### src/rtl/render_pkg.sv
// Shared types, colours, ghost offsets and sprite mask for the layer renderer.
package render_pkg;

  typedef logic [8:0]        rgb9_t;
  typedef logic signed [12:0] coord_t;

  localparam rgb9_t COL_BLACK   = 9'h000;
  localparam rgb9_t COL_BALL    = 9'h1FF;
  localparam rgb9_t COL_GHOST   = 9'h092;
  localparam rgb9_t COL_PAD_BOT = 9'h1C0;
  localparam rgb9_t COL_PAD_TOP = 9'h007;
  localparam rgb9_t COL_BRICK1  = 9'h1FF;
  localparam rgb9_t COL_BRICK2  = 9'h1C0;
  localparam rgb9_t COL_BRICK3  = 9'h03F;

  localparam logic [2:0] STATE_AIM = 3'd2;

  // Ghost offsets from ball 0, indexed by aim angle
  localparam coord_t GHOST_DX [8] = '{-13'sd51, -13'sd40, -13'sd25, 13'sd25,
                                       13'sd40,  13'sd51,  13'sd40, 13'sd40};
  localparam coord_t GHOST_DY [8] = '{-13'sd25, -13'sd40, -13'sd51, -13'sd51,
                                      -13'sd40, -13'sd25, -13'sd40, -13'sd40};

  localparam int PAD_TOP_Y_LO = 20;
  localparam int PAD_TOP_Y_HI = 30;
  localparam int PAD_BOT_Y_LO = 570;
  localparam int PAD_BOT_Y_HI = 580;

  // Rounded plus shape inside a square of half-extent radius
  function automatic logic sprite_mask(input coord_t dx, input coord_t dy, input int radius);
    int ax;
    int ay;
    ax = (dx < 0) ? -int'(dx) : int'(dx);
    ay = (dy < 0) ? -int'(dy) : int'(dy);
    return (ax <= radius) && (ay <= radius) &&
           ((ax == 0) || (ay == 0) || (ax <= 2 && ay <= 3) || (ax <= 3 && ay <= 2));
  endfunction

  function automatic rgb9_t brick_colour(input logic [1:0] t);
    case (t)
      2'd1:    return COL_BRICK1;
      2'd2:    return COL_BRICK2;
      2'd3:    return COL_BRICK3;
      default: return COL_BLACK;
    endcase
  endfunction

endpackage

### src/rtl/layer_renderer_if.sv
// Pixel stream between VGA timing generator, renderer and DAC pins.
interface layer_renderer_if;
  logic [10:0] x;
  logic [9:0]  y;
  logic        o_active;
  logic        frame_start;
  logic [8:0]  VGA;
  logic        pix_active;

  modport master (output x, y, o_active, frame_start, input VGA, pix_active);
  modport slave  (input x, y, o_active, frame_start, output VGA, pix_active);
endinterface

### src/rtl/sprite_hit.sv
// Registered sprite mask test around a centre point; one-cycle latency.
module sprite_hit
  import render_pkg::*;
#(
  parameter int RADIUS = 4
) (
  input  logic   clk,
  input  logic   rst,
  input  logic   en_i,
  input  coord_t px_i,
  input  coord_t py_i,
  input  coord_t cx_i,
  input  coord_t cy_i,
  output logic   hit_o
);

  logic hit_q, hit_d;

  always_comb hit_d = en_i && sprite_mask(px_i - cx_i, py_i - cy_i, RADIUS);

  always_ff @(posedge clk or posedge rst) begin
    if (rst) hit_q <= 1'b0;
    else     hit_q <= hit_d;
  end

  assign hit_o = hit_q;

endmodule

### src/rtl/layer_renderer.sv
// Three-stage layered pixel renderer for the brick game.
// Optional hit-flash on the last struck brick: define RENDER_FLASH_EN.
module layer_renderer
  import render_pkg::*;
#(
  parameter int BRICK_COLS   = 8,
  parameter int BRICK_ROWS   = 8,
  parameter int BRICK_W      = 100,
  parameter int BRICK_H      = 50,
  parameter int BRICK_MARGIN = 5,
  parameter int GRID_Y_MAX   = 400,
  parameter int N_BALLS      = 2,
  parameter int RADIUS       = 4,
  parameter int PADDLE_HALF  = 80,
  parameter int FLASH_FRAMES = 8,
  localparam int N_BRICKS    = BRICK_COLS * BRICK_ROWS,
  localparam int IDX_W       = $clog2(N_BRICKS)
) (
  input  logic                    clk,
  input  logic                    rst,
  layer_renderer_if.slave         pix,
  input  logic [2:0]              state,
  input  logic [2:0]              angle,
  input  logic [10:0]             x_paddle_l,
  input  logic [10:0]             x_paddle_r,
  input  logic [11*N_BALLS-1:0]   x_ball,
  input  logic [10*N_BALLS-1:0]   y_ball,
  input  logic [N_BALLS-1:0]      ball_en,
  input  logic [2*N_BRICKS-1:0]   brick,
  input  logic                    hit_valid,
  input  logic [IDX_W-1:0]        hit_idx
);

  // S1: coordinates, cell decode, ghost position
  logic [10:0] px_q, bx_q, ox_q;
  logic [9:0]  py_q, by_q, oy_q;
  logic        act1_q;
  logic [2:0]  state_q;
  coord_t      gx_q, gy_q;

  always_ff @(posedge clk or posedge rst) begin
    if (rst) begin
      px_q <= '0; py_q <= '0; act1_q <= 1'b0; state_q <= '0;
      bx_q <= '0; by_q <= '0; ox_q <= '0; oy_q <= '0;
      gx_q <= '0; gy_q <= '0;
    end else begin
      px_q    <= pix.x;
      py_q    <= pix.y;
      act1_q  <= pix.o_active;
      state_q <= state;
      bx_q    <= 11'(pix.x / BRICK_W);
      by_q    <= 10'(pix.y / BRICK_H);
      ox_q    <= 11'((pix.x / BRICK_W) * BRICK_W);
      oy_q    <= 10'((pix.y / BRICK_H) * BRICK_H);
      gx_q    <= coord_t'({2'b00, x_ball[10:0]}) + GHOST_DX[angle];
      gy_q    <= coord_t'({3'b000, y_ball[9:0]}) + GHOST_DY[angle];
    end
  end

  // S2: per-layer hit flags
  coord_t px_s, py_s, dpl, dpr;
  int     cell_idx;
  logic   in_grid, inset, flash_match;
  logic   pad_l_d, pad_r_d, brick_d, blank_d;
  logic [1:0] btype_d;

  logic [N_BALLS-1:0] ball_hit;
  logic               ghost_hit;

  assign px_s = coord_t'({2'b00, px_q});
  assign py_s = coord_t'({3'b000, py_q});

  for (genvar i = 0; i < N_BALLS; i++) begin : g_ball
    sprite_hit #(.RADIUS(RADIUS)) u_ball (
      .clk  (clk),
      .rst  (rst),
      .en_i (ball_en[i]),
      .px_i (px_s),
      .py_i (py_s),
      .cx_i (coord_t'({2'b00, x_ball[11*i +: 11]})),
      .cy_i (coord_t'({3'b000, y_ball[10*i +: 10]})),
      .hit_o(ball_hit[i])
    );
  end

  sprite_hit #(.RADIUS(RADIUS)) u_ghost (
    .clk  (clk),
    .rst  (rst),
    .en_i (state_q == STATE_AIM),
    .px_i (px_s),
    .py_i (py_s),
    .cx_i (gx_q),
    .cy_i (gy_q),
    .hit_o(ghost_hit)
  );

  always_comb begin
    dpl      = px_s - coord_t'({2'b00, x_paddle_l});
    dpr      = px_s - coord_t'({2'b00, x_paddle_r});
    pad_l_d  = (int'(dpl) <= PADDLE_HALF) && (int'(dpl) >= -PADDLE_HALF) &&
               (int'(py_q) > PAD_TOP_Y_LO) && (int'(py_q) <= PAD_TOP_Y_HI);
    pad_r_d  = (int'(dpr) <= PADDLE_HALF) && (int'(dpr) >= -PADDLE_HALF) &&
               (int'(py_q) > PAD_BOT_Y_LO) && (int'(py_q) <= PAD_BOT_Y_HI);
    in_grid  = (int'(bx_q) < BRICK_COLS) && (int'(by_q) < BRICK_ROWS);
    cell_idx = in_grid ? (int'(by_q) * BRICK_COLS + int'(bx_q)) : 0;
    btype_d  = brick[2*cell_idx +: 2];
    inset    = (int'(px_q) >= int'(ox_q) + BRICK_MARGIN) &&
               (int'(px_q) <  int'(ox_q) + BRICK_W - BRICK_MARGIN) &&
               (int'(py_q) >= int'(oy_q) + BRICK_MARGIN) &&
               (int'(py_q) <  int'(oy_q) + BRICK_H - BRICK_MARGIN) &&
               (int'(py_q) <  GRID_Y_MAX);
    // A flashing cell still draws after its brick has been cleared
    brick_d  = inset && in_grid && ((btype_d != 2'd0) || flash_match);
    blank_d  = !act1_q || (px_q == '0) || (py_q == '0) || (state_q < STATE_AIM);
  end

`ifdef RENDER_FLASH_EN
  localparam int FC_W = $clog2(FLASH_FRAMES + 1);
  logic [FC_W-1:0]  flash_cnt_q, flash_cnt_d;
  logic [IDX_W-1:0] flash_idx_q, flash_idx_d;

  always_comb begin
    flash_cnt_d = flash_cnt_q;
    flash_idx_d = flash_idx_q;
    if (hit_valid) begin
      flash_idx_d = hit_idx;
      flash_cnt_d = FC_W'(FLASH_FRAMES);
    end else if (pix.frame_start && flash_cnt_q != '0) begin
      flash_cnt_d = flash_cnt_q - FC_W'(1);
    end
  end

  always_ff @(posedge clk or posedge rst) begin
    if (rst) begin
      flash_cnt_q <= '0;
      flash_idx_q <= '0;
    end else begin
      flash_cnt_q <= flash_cnt_d;
      flash_idx_q <= flash_idx_d;
    end
  end

  assign flash_match = (flash_cnt_q != '0) && in_grid && (IDX_W'(cell_idx) == flash_idx_q);
`else
  logic unused_flash_inputs;
  assign unused_flash_inputs = ^{hit_valid, hit_idx, pix.frame_start};
  assign flash_match = 1'b0;
`endif

  logic       pad_l_q, pad_r_q, brick_q, flash_q, blank_q, act2_q;
  logic [1:0] btype_q;

  always_ff @(posedge clk or posedge rst) begin
    if (rst) begin
      pad_l_q <= 1'b0; pad_r_q <= 1'b0; brick_q <= 1'b0; flash_q <= 1'b0;
      blank_q <= 1'b1; act2_q  <= 1'b0; btype_q <= '0;
    end else begin
      pad_l_q <= pad_l_d;
      pad_r_q <= pad_r_d;
      brick_q <= brick_d;
      flash_q <= flash_match;
      blank_q <= blank_d;
      act2_q  <= act1_q;
      btype_q <= btype_d;
    end
  end

  // S3: priority select
  rgb9_t colour, brick_col, vga_d, vga_q;
  logic  pix_active_q;

  always_comb begin
    colour    = COL_BLACK;
    brick_col = brick_colour((btype_q == 2'd0) ? 2'd1 : btype_q);
    if (flash_q) brick_col = ~brick_col;
    if (|ball_hit)      colour = COL_BALL;
    else if (ghost_hit) colour = COL_GHOST;
    else if (pad_r_q)   colour = COL_PAD_BOT;
    else if (pad_l_q)   colour = COL_PAD_TOP;
    else if (brick_q)   colour = brick_col;
    vga_d = blank_q ? COL_BLACK : colour;
  end

  always_ff @(posedge clk or posedge rst) begin
    if (rst) begin
      vga_q        <= '0;
      pix_active_q <= 1'b0;
    end else begin
      vga_q        <= vga_d;
      pix_active_q <= act2_q;
    end
  end

  assign pix.VGA        = vga_q;
  assign pix.pix_active = pix_active_q;

endmodule

### src/flat_wrapper.sv
// flat-port wrapper written by rule: the top's interface ports become plain ports
module layer_renderer_flat import render_pkg::*;
#(
  parameter int BRICK_COLS   = 8,
  parameter int BRICK_ROWS   = 8,
  parameter int BRICK_W      = 100,
  parameter int BRICK_H      = 50,
  parameter int BRICK_MARGIN = 5,
  parameter int GRID_Y_MAX   = 400,
  parameter int N_BALLS      = 2,
  parameter int RADIUS       = 4,
  parameter int PADDLE_HALF  = 80,
  parameter int FLASH_FRAMES = 8,
  localparam int N_BRICKS    = BRICK_COLS * BRICK_ROWS,
  localparam int IDX_W       = $clog2(N_BRICKS)
)
  (clk, rst, state, angle, x_paddle_l, x_paddle_r, x_ball, y_ball, ball_en, brick, hit_valid, hit_idx, pix_x, pix_y, pix_o_active, pix_frame_start, pix_VGA, pix_pix_active);
  layer_renderer_if pix_i ();
  input  logic clk;
  input  logic rst;
  input  logic [2:0] state;
  input  logic [2:0] angle;
  input  logic [10:0] x_paddle_l;
  input  logic [10:0] x_paddle_r;
  input  logic [11*N_BALLS-1:0] x_ball;
  input  logic [10*N_BALLS-1:0] y_ball;
  input  logic [N_BALLS-1:0] ball_en;
  input  logic [2*N_BRICKS-1:0] brick;
  input  logic hit_valid;
  input  logic [IDX_W-1:0] hit_idx;
  input wire logic [$bits(pix_i.x)-1:0] pix_x;
  input wire logic [$bits(pix_i.y)-1:0] pix_y;
  input wire logic [$bits(pix_i.o_active)-1:0] pix_o_active;
  input wire logic [$bits(pix_i.frame_start)-1:0] pix_frame_start;
  output wire logic [$bits(pix_i.VGA)-1:0] pix_VGA;
  output wire logic [$bits(pix_i.pix_active)-1:0] pix_pix_active;
  assign pix_i.x = pix_x;
  assign pix_i.y = pix_y;
  assign pix_i.o_active = pix_o_active;
  assign pix_i.frame_start = pix_frame_start;
  assign pix_VGA = pix_i.VGA;
  assign pix_pix_active = pix_i.pix_active;
  layer_renderer #(.BRICK_COLS(BRICK_COLS), .BRICK_ROWS(BRICK_ROWS), .BRICK_W(BRICK_W), .BRICK_H(BRICK_H), .BRICK_MARGIN(BRICK_MARGIN), .GRID_Y_MAX(GRID_Y_MAX), .N_BALLS(N_BALLS), .RADIUS(RADIUS), .PADDLE_HALF(PADDLE_HALF), .FLASH_FRAMES(FLASH_FRAMES)) u_core (.clk(clk), .rst(rst), .pix(pix_i), .state(state), .angle(angle), .x_paddle_l(x_paddle_l), .x_paddle_r(x_paddle_r), .x_ball(x_ball), .y_ball(y_ball), .ball_en(ball_en), .brick(brick), .hit_valid(hit_valid), .hit_idx(hit_idx));
endmodule
### config.mk
export PLATFORM = ihp-sg13g2
export DESIGN_NAME = layer_renderer_flat
export DESIGN_NICKNAME = d
export VERILOG_FILES = /design/src/rtl/render_pkg.sv /design/src/rtl/layer_renderer_if.sv /design/src/rtl/sprite_hit.sv /design/src/rtl/layer_renderer.sv /design/src/flat_wrapper.sv
export SDC_FILE = /design/constraint.sdc
export NUM_CORES = 1
export LEC_CHECK = 0
export BUFFER_PORTS_ARGS = -buffer_cell sg13g2_buf_2
export CAP_MARGIN = 20
export CORE_ASPECT_RATIO = 0.9
export CORE_MARGIN = 25
export CORE_UTILIZATION = 62
export DETAILED_ROUTE_END_ITERATION = 16
export HOLD_SLACK_MARGIN = 0.05
export PLACE_DENSITY = 0.89
export RECOVER_POWER = 100
export SLEW_MARGIN = 20
export SYNTH_ARGS = -nofsm -noshare
export SYNTH_HDL_FRONTEND = slang
export SYNTH_SLANG_ARGS = --single-unit
### constraint.sdc
create_clock -name clk -period 3.2 [get_ports clk]
set_input_delay 0.48 -clock clk [delete_from_list [all_inputs] [get_ports clk]]
set_output_delay 0.48 -clock clk [all_outputs]
set_load 0.005 [all_outputs]
==> impl_metrics.yaml, run 1 <==
status:
  status: "finished, violations left"
  failed_checks: "max-fanout violations"
critical_path:
  r2r_setup_slack_ns: 0.41
  slowest_delay_ns: 0.40
  cp-end-kind: "register"
  crit_fanout: 7
  crit_family: "compound AO/OA/AOI/OAI gates"
  r2r_start: "u_core.px_q[0]"
  timing.rr.end: "u_core.g_ball[1].u_ball.hit_o"
  cp_num_buf_inv: 1
  critPathLaunchType: "input pin"
  cp-startpoint: "pix_y[5]"
  crit_required_ns: 3.38
  slowest_stage: "a221oi_1"
  reg2regPathDepth: 12
  crit_type: "in -> reg"
  crit_chain: "buf_1 -> or2_1 -> nand3_1 -> a221oi_1 -> o21ai_1 -> o21ai_1 -> nand4_1 -> a221oi_1 -> or3_1 -> nand4_1 -> nand2_2 -> mux2_1 -> mux2_1"
  cp.arrival_ns: 3.16
min_path:
  whs_endpoint: "u_core.pix.pix_active"
  hold_depth: 0
  hold_start: "u_core.act2_q"
  min_path_type: "reg -> reg"
sta:
  fmax_ghz: 0.335
  fin_ws_ns: 0.219
  slew_violations: 0
  max_slew_margin_pct: 76.6
  drv_fanout: 1
  fin_skew_ns: 0.00434
  tns_ns: 0
  hold_violations: 0
  fin_crit_sh_pct: 93.2
  worstMarginPinSlew_ns: 0.587
  fin_crit_ns: 2.98
  setup_viol: 0
  rsz0062_at_grt: "no"
yosys:
  synth-seq-area-share_pct: 16.4
  ys_types: 42
  synth-main-ff-cell: "dfrbpq_1"
  synth_nets: 2546
  synth.area.top_cells: "dfrbpq_1 16%, o21ai_1 6.9%, nor2_1 6.5%, a21oi_1 5.5%, buf_1 5.3%"
  postSynthCellCount: 2314
  yosysTopAreaCellShare_pct: 16.4
  synth.yosys.warnings: 1
  synth_top_area_cell: "dfrbpq_1"
  synthesis.area_sq_um: 26400
  post-synth-top-count-cell: "nor2_1"
  ys_seq_elements: 88
  avgSynthCellArea_sq_um: 11.4
  synth_common_cells: "237 x nor2_1, 200 x o21ai_1, 193 x buf_1"
routing:
  via_count: 17100
  drtIter0Drc: 1775
  vias_per_cell: 7.04
  wl_per_cell_um: 27.5
  firstDrtPassIters: 5
  postRouteAntennaNets: 0
  drc: 0
  wl_mm: 66.8
clocking:
  clkSinkCount: 88
  cts_tree: "built"
  clockBufferDepth: 2
  cts_inserted_buffers: 17
  ctsResizeCount: 0
  clk_pin_slew_ns: 0.03
  cts-root-buf: "buf_8"
  clock_latency_ns: 0.30
  cts_max_level: 4
  postCtsSetupRepairBufs: 0
  ctsHoldBuffers: 0
grt:
  grt_max_degree: 17
  overflow: 0
  track_usage_pct: 12.7
  grt_pass1_wl_mm: 102
  grt_pass1_vias: 15500
  antenna_found_initial: 0
power_and_ir_drop:
  static-leakage-power_nw: 1030
  pwr-share-seq_pct: 34.9
  p_int_mw: 3.29
  power_switching_mw: 1.73
  clkPwrFrac_pct: 22.5
  p_per_area_nw_per_um2: 182
  power_mw: 5.02
  switching_share_pct: 34.4
  vdd_drop_max_mv: 7.15
  combPwrFrac_pct: 42.5
floorplan:
  start_util_pct: 63.2
  die_h_um: 246
  die_w_um: 267
  core_area_sq_um: 41700
  nWellTaps: 0
  dieArea_sq_um: 65700
  ios: 242
  rows: 51
run:
  maxCapViolations: 0
layout:
  fin_util_pct: 66.2
  area_delta_synth_final_pct: 4.74
  drive_gt1_share_pct: 10.5
  regArea_sq_um: 4310
  fillers: 2206
  instances_no_fill: 2430
  n_antenna_cell: 0
  final_nets: 2656
  multi_input_area_sq_um: 18700
place:
  dp.final_hpwl_mm: 55.8
  gp_congestion: 0.554
  port_buffers: 233
  placed_cells: 2405
  place_ws_ns: 0.123
stage by stage:
stage | hold slack, ns | area (sq um)
after global placement | 0.187 | 26900
after detailed placement | 0.191 | 26900
final | 0.197 | 27600
after CTS | 0.201 | 27700
after floorplan | 0.184 | 26400
after global routing | 0.200 | 27600
power groups by stage:
stage	clock network, mW	logic, mW	registers, mW
floorplan	0	1.78	1.67
global placement	0	1.98	1.75
detailed placement	0	2.07	1.76
CTS	1.15	2.08	1.75
global route	1.19	2.31	1.76
finish	1.13	2.13	1.75
how the worst max path moves through the flow:
stage | end | cells after the start
detailed placement | u_core.oy_q[7] | 13
finish | u_core.oy_q[7] | 13
CTS | u_core.oy_q[7] | 13
global route | u_core.oy_q[7] | 13
floorplan | u_core.oy_q[7] | 19
global placement | u_core.oy_q[7] | 14
registers in the layout, indices dropped and copies added, names as in the netlist, 2 cells and up:
| name | count |
|---|---|
| u_core.gx_q | 13 |
| u_core.gy_q | 11 |
| u_core.px_q | 11 |
| u_core.py_q | 10 |
| u_core.ox_q | 6 |
| u_core.oy_q | 6 |
| u_core.pix.VGA | 6 |
| u_core.bx_q | 5 |
| u_core.by_q | 5 |
| u_core.state_q | 3 |
| u_core.btype_q | 2 |
| u_core.g_ball.u_ball.hit_o | 2 |
cells in the final DEF, fill, tap and decap left out, drive strengths merged:
cell      n
nand2   186
xor2     34
nand3b   22
nand4    44
nor4     50
inv     129
buf     398
nor2    240
nor2b    91
nand3    83
nand2b   98
a21oi   166
or3      19
or4       8
nor3     88
a221oi   84
mux4     12
a22oi    57
a21o     41
or2      48
and2     62
and4      9
dfrbpq   88
mux2     76
and3     14
xnor2    83
o21ai   200
cell families after synthesis:
kind of cell / count (synthesis) / share of synthesized area, %
buffers and inverters: 411 / 12.6
DFF: 88 / 16.4
xor gates and xnor gates: 117 / 6.44
and+or+nand+nor: 1062 / 35.9
AOI/OAI and AO/OA: 548 / 21.7
muxes: 88 / 6.97
layer usage:
metal   GRT usage (%)  vias to the layer above  wire length (um)
Metal1              -                     8237                 -
Metal2           33.3                     7796             33200
Metal3           18.3                     1044             27000
Metal4          0.862                       24              6170
Metal5          0.156                        -               339
cell type report:
class / instances / share of cell area [%]
inverters: 121 / 2.41
repair buffers: 381 / 11.3
clock buffers: 17 / 2.71
multi-input cells: 1815 / 67.8
clock inverters: 8 / 0.158
flip-flops and latches: 88 / 15.6
Note: power is estimated with default switching activity, not from simulation.
==> run 2: changes to the inputs <==
--- a/config.mk
+++ b/config.mk
@@ -7,12 +7,14 @@
 export LEC_CHECK = 0
 export BUFFER_PORTS_ARGS = -buffer_cell sg13g2_buf_2
 export CAP_MARGIN = 20
+export CELL_PAD_IN_SITES_DETAIL_PLACEMENT = 0
+export CELL_PAD_IN_SITES_GLOBAL_PLACEMENT = 1
 export CORE_ASPECT_RATIO = 0.9
-export CORE_MARGIN = 25
-export CORE_UTILIZATION = 62
+export CORE_MARGIN = 20
+export CORE_UTILIZATION = 45
 export DETAILED_ROUTE_END_ITERATION = 16
 export HOLD_SLACK_MARGIN = 0.05
-export PLACE_DENSITY = 0.89
+export PLACE_DENSITY = 0.87
 export RECOVER_POWER = 100
 export SLEW_MARGIN = 20
 export SYNTH_ARGS = -nofsm -noshare
==> run 2 against run 1 <==
Fmax is 3.5% higher. Clock power about the same. Non-clock buffer count rose by 10. Combinational power is essentially flat. Largest cell class unchanged. The run still ends with max-fanout violations unresolved.
==> impl_metrics.yaml, run 2 (same netlist as run 1, synthesis figures left out) <==
layout:
  fillers: 3685
  fin_util_pct: 47.8
  largest_reg_flops: 13
  regArea_sq_um: 4310
  n_antenna_cell: 0
  drive_gt1_share_pct: 10.1
  fin_area_sq_um: 27700
  reg.largest.list: "u_core.gx_q: 13 flops, u_core.gy_q: 11 flops, u_core.px_q: 11 flops"
  final_nets: 2666
  instances_no_fill: 2440
  final_cell_mix: "238 x nor2_1, 200 x o21ai_1, 199 x buf_2"
  top_register: "u_core.gx_q"
  area_delta_synth_final_pct: 4.91
  multi_input_area_sq_um: 18700
  mostFrequentLayoutCell: "nor2_1"
min_path:
  hold_depth: 0
  min_path_type: "reg -> reg"
sta:
  drv_fanout: 1
  fin_ws_ns: 0.320
  worstMarginPinSlew_ns: 0.612
  fmax_ghz: 0.347
  setup_viol: 0
  fin_crit_sh_pct: 90.0
  hold_violations: 0
  rsz0062_at_grt: "no"
  slew_violations: 0
  fin_crit_ns: 2.88
  tns_ns: 0
  max_slew_margin_pct: 75.6
  fin_hold_ws_ns: 0.194
  fin_skew_ns: 0.00946
power_and_ir_drop:
  p_per_area_nw_per_um2: 181
  vdd_drop_max_mv: 8.45
  switching_share_pct: 34.4
  clkPwrFrac_pct: 22.6
  combPwrFrac_pct: 42.6
  pwr-share-seq_pct: 34.7
  p_int_mw: 3.29
  static-leakage-power_nw: 1990
  power_mw: 5.02
  power_switching_mw: 1.73
grt:
  grt_pass1_wl_mm: 103
  track_usage_pct: 10.8
  antenna_found_initial: 0
  grt_max_degree: 17
  overflow: 0
  grt_pass1_vias: 15600
place:
  gp_congestion: 0.525
  port_buffers: 233
  placed_cells: 2415
  dp.final_hpwl_mm: 57.2
  place_ws_ns: 0.163
  place_area_sq_um: 27000
floorplan:
  rows: 60
  die_w_um: 295
  nWellTaps: 0
  start_util_pct: 45.6
  die_h_um: 270
  ios: 242
  dieArea_sq_um: 79600
  core_area_sq_um: 57800
routing:
  via_count: 16500
  wl_per_cell_um: 27.8
  wl_metal4_mm: 3.34
  wl_metal3_mm: 29.5
  postRouteAntennaNets: 0
  vias_per_cell: 6.75
  wl_metal2_mm: 34.8
  firstDrtPassIters: 5
  wl_mm: 67.8
  drtIter0Drc: 1186
  drc: 0
status:
  status: "finished, violations left"
  failed_checks: "max-fanout violations"
clocking:
  clk_pin_slew_ns: 0.03
  cts_tree: "built"
  cts_inserted_buffers: 17
  postCtsSetupRepairBufs: 0
  clock_latency_ns: 0.30
  ctsHoldBuffers: 0
  cts_max_level: 4
  clkSinkCount: 88
  ctsResizeCount: 0
  clockBufferDepth: 2
  cts-root-buf: "buf_8"
run:
  maxCapViolations: 0
critical_path:
  crit_required_ns: 3.39
  reg2regPathDepth: 14
  crit_fanout: 7
  cp.arrival_ns: 3.07
  crit_type: "in -> reg"
  cp-end-kind: "register"
  critPathLaunchType: "input pin"
[run 2: area by class of cell]
type	instances	share of cell area [%]
multi-input combinational	1815	67.6
clock inverter	8	0.157
timing repair buffer	391	11.6
inverter	121	2.41
clock buffer	17	2.71
sequential	88	15.6
[run 2: power groups by stage]
stage | logic (mW) | clock network [mW] | registers (mW)
after floorplan | 1.78 | 0 | 1.67
after global placement | 2.04 | 0 | 1.75
after detailed placement | 2.10 | 0 | 1.75
after CTS | 2.11 | 1.15 | 1.74
after global routing | 2.35 | 1.20 | 1.76
final | 2.14 | 1.14 | 1.74
[run 2: path summary, 6_finish.rpt]
kind                                     start                            end  slack, ns
worst min register to register   u_core.act2_q          u_core.pix.pix_active       0.19
max in group asynchronous                  rst                u_core.gx_q[12]       1.81
worst max-delay path                  pix_y[9]                 u_core.oy_q[7]       0.32
worst max register to register  u_core.px_q[1]  u_core.g_ball[0].u_ball.hit_o       0.33
worst min-delay path             u_core.act2_q          u_core.pix.pix_active       0.19
min in group asynchronous                  rst                 u_core.by_q[0]       0.51
[run 2: routing by layer]
| layer | GRT usage [%] | part of all wire [%] |
|---|---|---|
| Metal2 | 26.5 | 51 |
| Metal5 | 0 | 0.16 |
| Metal3 | 17.4 | 44 |
| Metal4 | 0.262 | 4.9 |
[run 2: worst max-delay path, stage by stage]
cell and delay [ns]:
buf_1 0.10, buf_1 0.13, nand2_1 0.11, a221oi_1 0.11, a21oi_1 0.30, o21ai_1 0.25
o21ai_1 0.26, nand4_1 0.30, a221oi_1 0.25, or3_1 0.14, nand4_1 0.18, nand2_1 0.16
mux2_1 0.20, mux2_1 0.11
==> run 3: changes to the inputs <==
--- a/config.mk
+++ b/config.mk
@@ -11,10 +11,11 @@
 export CELL_PAD_IN_SITES_GLOBAL_PLACEMENT = 1
 export CORE_ASPECT_RATIO = 0.9
 export CORE_MARGIN = 20
-export CORE_UTILIZATION = 45
+export CORE_UTILIZATION = 46
+export CTS_BUF_LIST = sg13g2_buf_4 sg13g2_buf_8
 export DETAILED_ROUTE_END_ITERATION = 16
 export HOLD_SLACK_MARGIN = 0.05
-export PLACE_DENSITY = 0.87
+export PLACE_DENSITY = 0.89
 export RECOVER_POWER = 100
 export SLEW_MARGIN = 20
 export SYNTH_ARGS = -nofsm -noshare
==> run 3 against run 2 <==
The run still ends with max-fanout violations unresolved. Cell count shrank 0.29%. Die area down 1.9%. Design area fell by 1.4%. Core utilization increased by 0.70 points. Count of clock-buffer cells in the layout unchanged. First-iteration DRC count decreased by 3.7%. Non-clock buffer count decreased by 7. Global-route usage increased by 0.35 points. Combinational power hardly changed. Sequential share of layout area is 0.21 points higher. Worst setup slack worse by 0.065 ns.
==> impl_metrics.yaml, run 3 (same netlist as run 1, synthesis figures left out) <==
clocking:
  clockBufferDepth: 2
  clock_latency_ns: 0.24
  ctsResizeCount: 0
  cts_max_level: 4
  cts-root-buf: "buf_8"
  cts_inserted_buffers: 17
  postCtsSetupRepairBufs: 0
  clkSinkCount: 88
  ctsHoldBuffers: 0
  cts_tree: "built"
  clk_pin_slew_ns: 0.03
critical_path:
  crit_required_ns: 3.32
  critPathLaunchType: "input pin"
  crit_type: "in -> reg"
  cp.arrival_ns: 3.06
  cp-end-kind: "register"
  crit_fanout: 8
layout:
  fin_area_sq_um: 27300
  reg.largest.list: "u_core.gx_q: 13 flops, u_core.gy_q: 11 flops, u_core.px_q: 11 flops"
  mostFrequentLayoutCell: "nor2_1"
  n_antenna_cell: 0
  top_register: "u_core.gx_q"
  largest_reg_flops: 13
  final_cell_mix: "238 x nor2_1, 207 x buf_2, 200 x o21ai_1"
  drive_gt1_share_pct: 10.5
  area_delta_synth_final_pct: 3.48
  final_nets: 2659
sta:
  fin_crit_ns: 2.94
  fmax_ghz: 0.340
  tns_ns: 0
  fin_crit_sh_pct: 92.0
  fin_skew_ns: 0.00857
  max_slew_margin_pct: 75.0
  worstMarginPinSlew_ns: 0.626
  hold_violations: 0
  rsz0062_at_grt: "no"
  slew_violations: 0
  setup_viol: 0
  drv_fanout: 1
routing:
  vias_per_cell: 6.83
  firstDrtPassIters: 5
  postRouteAntennaNets: 0
  wl_mm: 68.5
  drtIter0Drc: 1142
  drc: 0
  wl_per_cell_um: 28.1
  via_count: 16600
floorplan:
  core_area_sq_um: 56200
  die_h_um: 267
  dieArea_sq_um: 78100
  nWellTaps: 0
  rows: 59
  start_util_pct: 46.9
  ios: 242
  die_w_um: 292
power_and_ir_drop:
  clkPwrFrac_pct: 15.5
  vdd_drop_max_mv: 3.47
  combPwrFrac_pct: 46.4
  static-leakage-power_nw: 1900
  power_switching_mw: 1.66
  p_per_area_nw_per_um2: 168
  switching_share_pct: 36.2
  pwr-share-seq_pct: 38.1
  p_int_mw: 2.93
place:
  dp.final_hpwl_mm: 58.0
  port_buffers: 233
  gp_congestion: 0.547
  place_area_sq_um: 26900
grt:
  antenna_found_initial: 0
  track_usage_pct: 11.2
  grt_max_degree: 17
  overflow: 0
  grt_pass1_wl_mm: 104
  grt_pass1_vias: 15400
status:
  status: "finished, violations left"
  failed_checks: "max-fanout violations"
min_path:
  min_path_type: "reg -> reg"
run:
  maxCapViolations: 0
-- run 3: cell types whose count changed in the layout (fill, tap and decap cells not counted), moves of 2 or more --
cell	delta
buf_16	-16
buf_8	+16
buf_1	-15
buf_2	+8
nor3_1	-2
nor3_2	+2
-- run 3: metrics by stage --
stage | setup WS, ns | hold WS [ns] | util [%] | instances | total power, mW
finish | 0.255 | 0.200 | 48.5 | 2433 | 4.59
detailed placement | 0.202 | 0.189 | 47.9 | 2408 | 3.85
CTS | 0.378 | 0.199 | 48.7 | 2433 | 4.57
global route | 0.0442 | 0.203 | 48.5 | 2433 | 4.87
floorplan | 0.761 | 0.184 | - | 2314 | 3.46
global placement | 0.293 | 0.188 | 47.9 | 2408 | 3.79
-- run 3: layer usage --
metal	track usage, %	wire, um	part of all wire, %
Metal2	28.4	34700	51
Metal3	17.2	29400	43
Metal4	0.185	4190	6.1
Metal5	0	139	0.20
-- run 3: power by group through the flow --
stage,logic [mW],clock network (mW),registers (mW)
3_5_place_dp,2.09,0,1.76
5_1_grt,2.33,0.766,1.77
4_1_cts,2.10,0.723,1.75
6_report,2.13,0.713,1.75
3_3_place_gp,2.03,0,1.76
2_1_floorplan,1.78,0,1.67
-- run 3: layout make-up --
type                    instances  area, sq um
inverters                     121          664
multi-input cells            1815        18700
clock inverters                 8         43.5
clock buffers                  17          401
flip-flops and latches         88         4310
repair buffers                384         3160
fillers                      3575        28900
-- run 3: critical path, stage by stage --
cell,delay (ns)
buf_1,0.14
buf_1,0.19
nand2_1,0.16
nor3_1,0.21
or4_1,0.17
o21ai_1,0.15
o21ai_1,0.23
nand4_1,0.26
a221oi_1,0.24
or3_1,0.14
nand4_1,0.21
nand2_1,0.18
mux2_1,0.19
mux2_1,0.11
-- run 3: final timing paths --
kind,to,startpoint,slack (ns),cells past startpoint
max reg2reg,u_core.g_ball[0].u_ball.hit_o,u_core.px_q[2],0.34,14
max in group asynchronous,u_core.gx_q[7],rst,1.71,5
min,u_core.pix.pix_active,u_core.act2_q,0.20,0
min in group asynchronous,u_core.px_q[3],rst,0.60,2
min reg2reg,u_core.pix.pix_active,u_core.act2_q,0.20,0
max,u_core.oy_q[7],pix_y[9],0.26,14
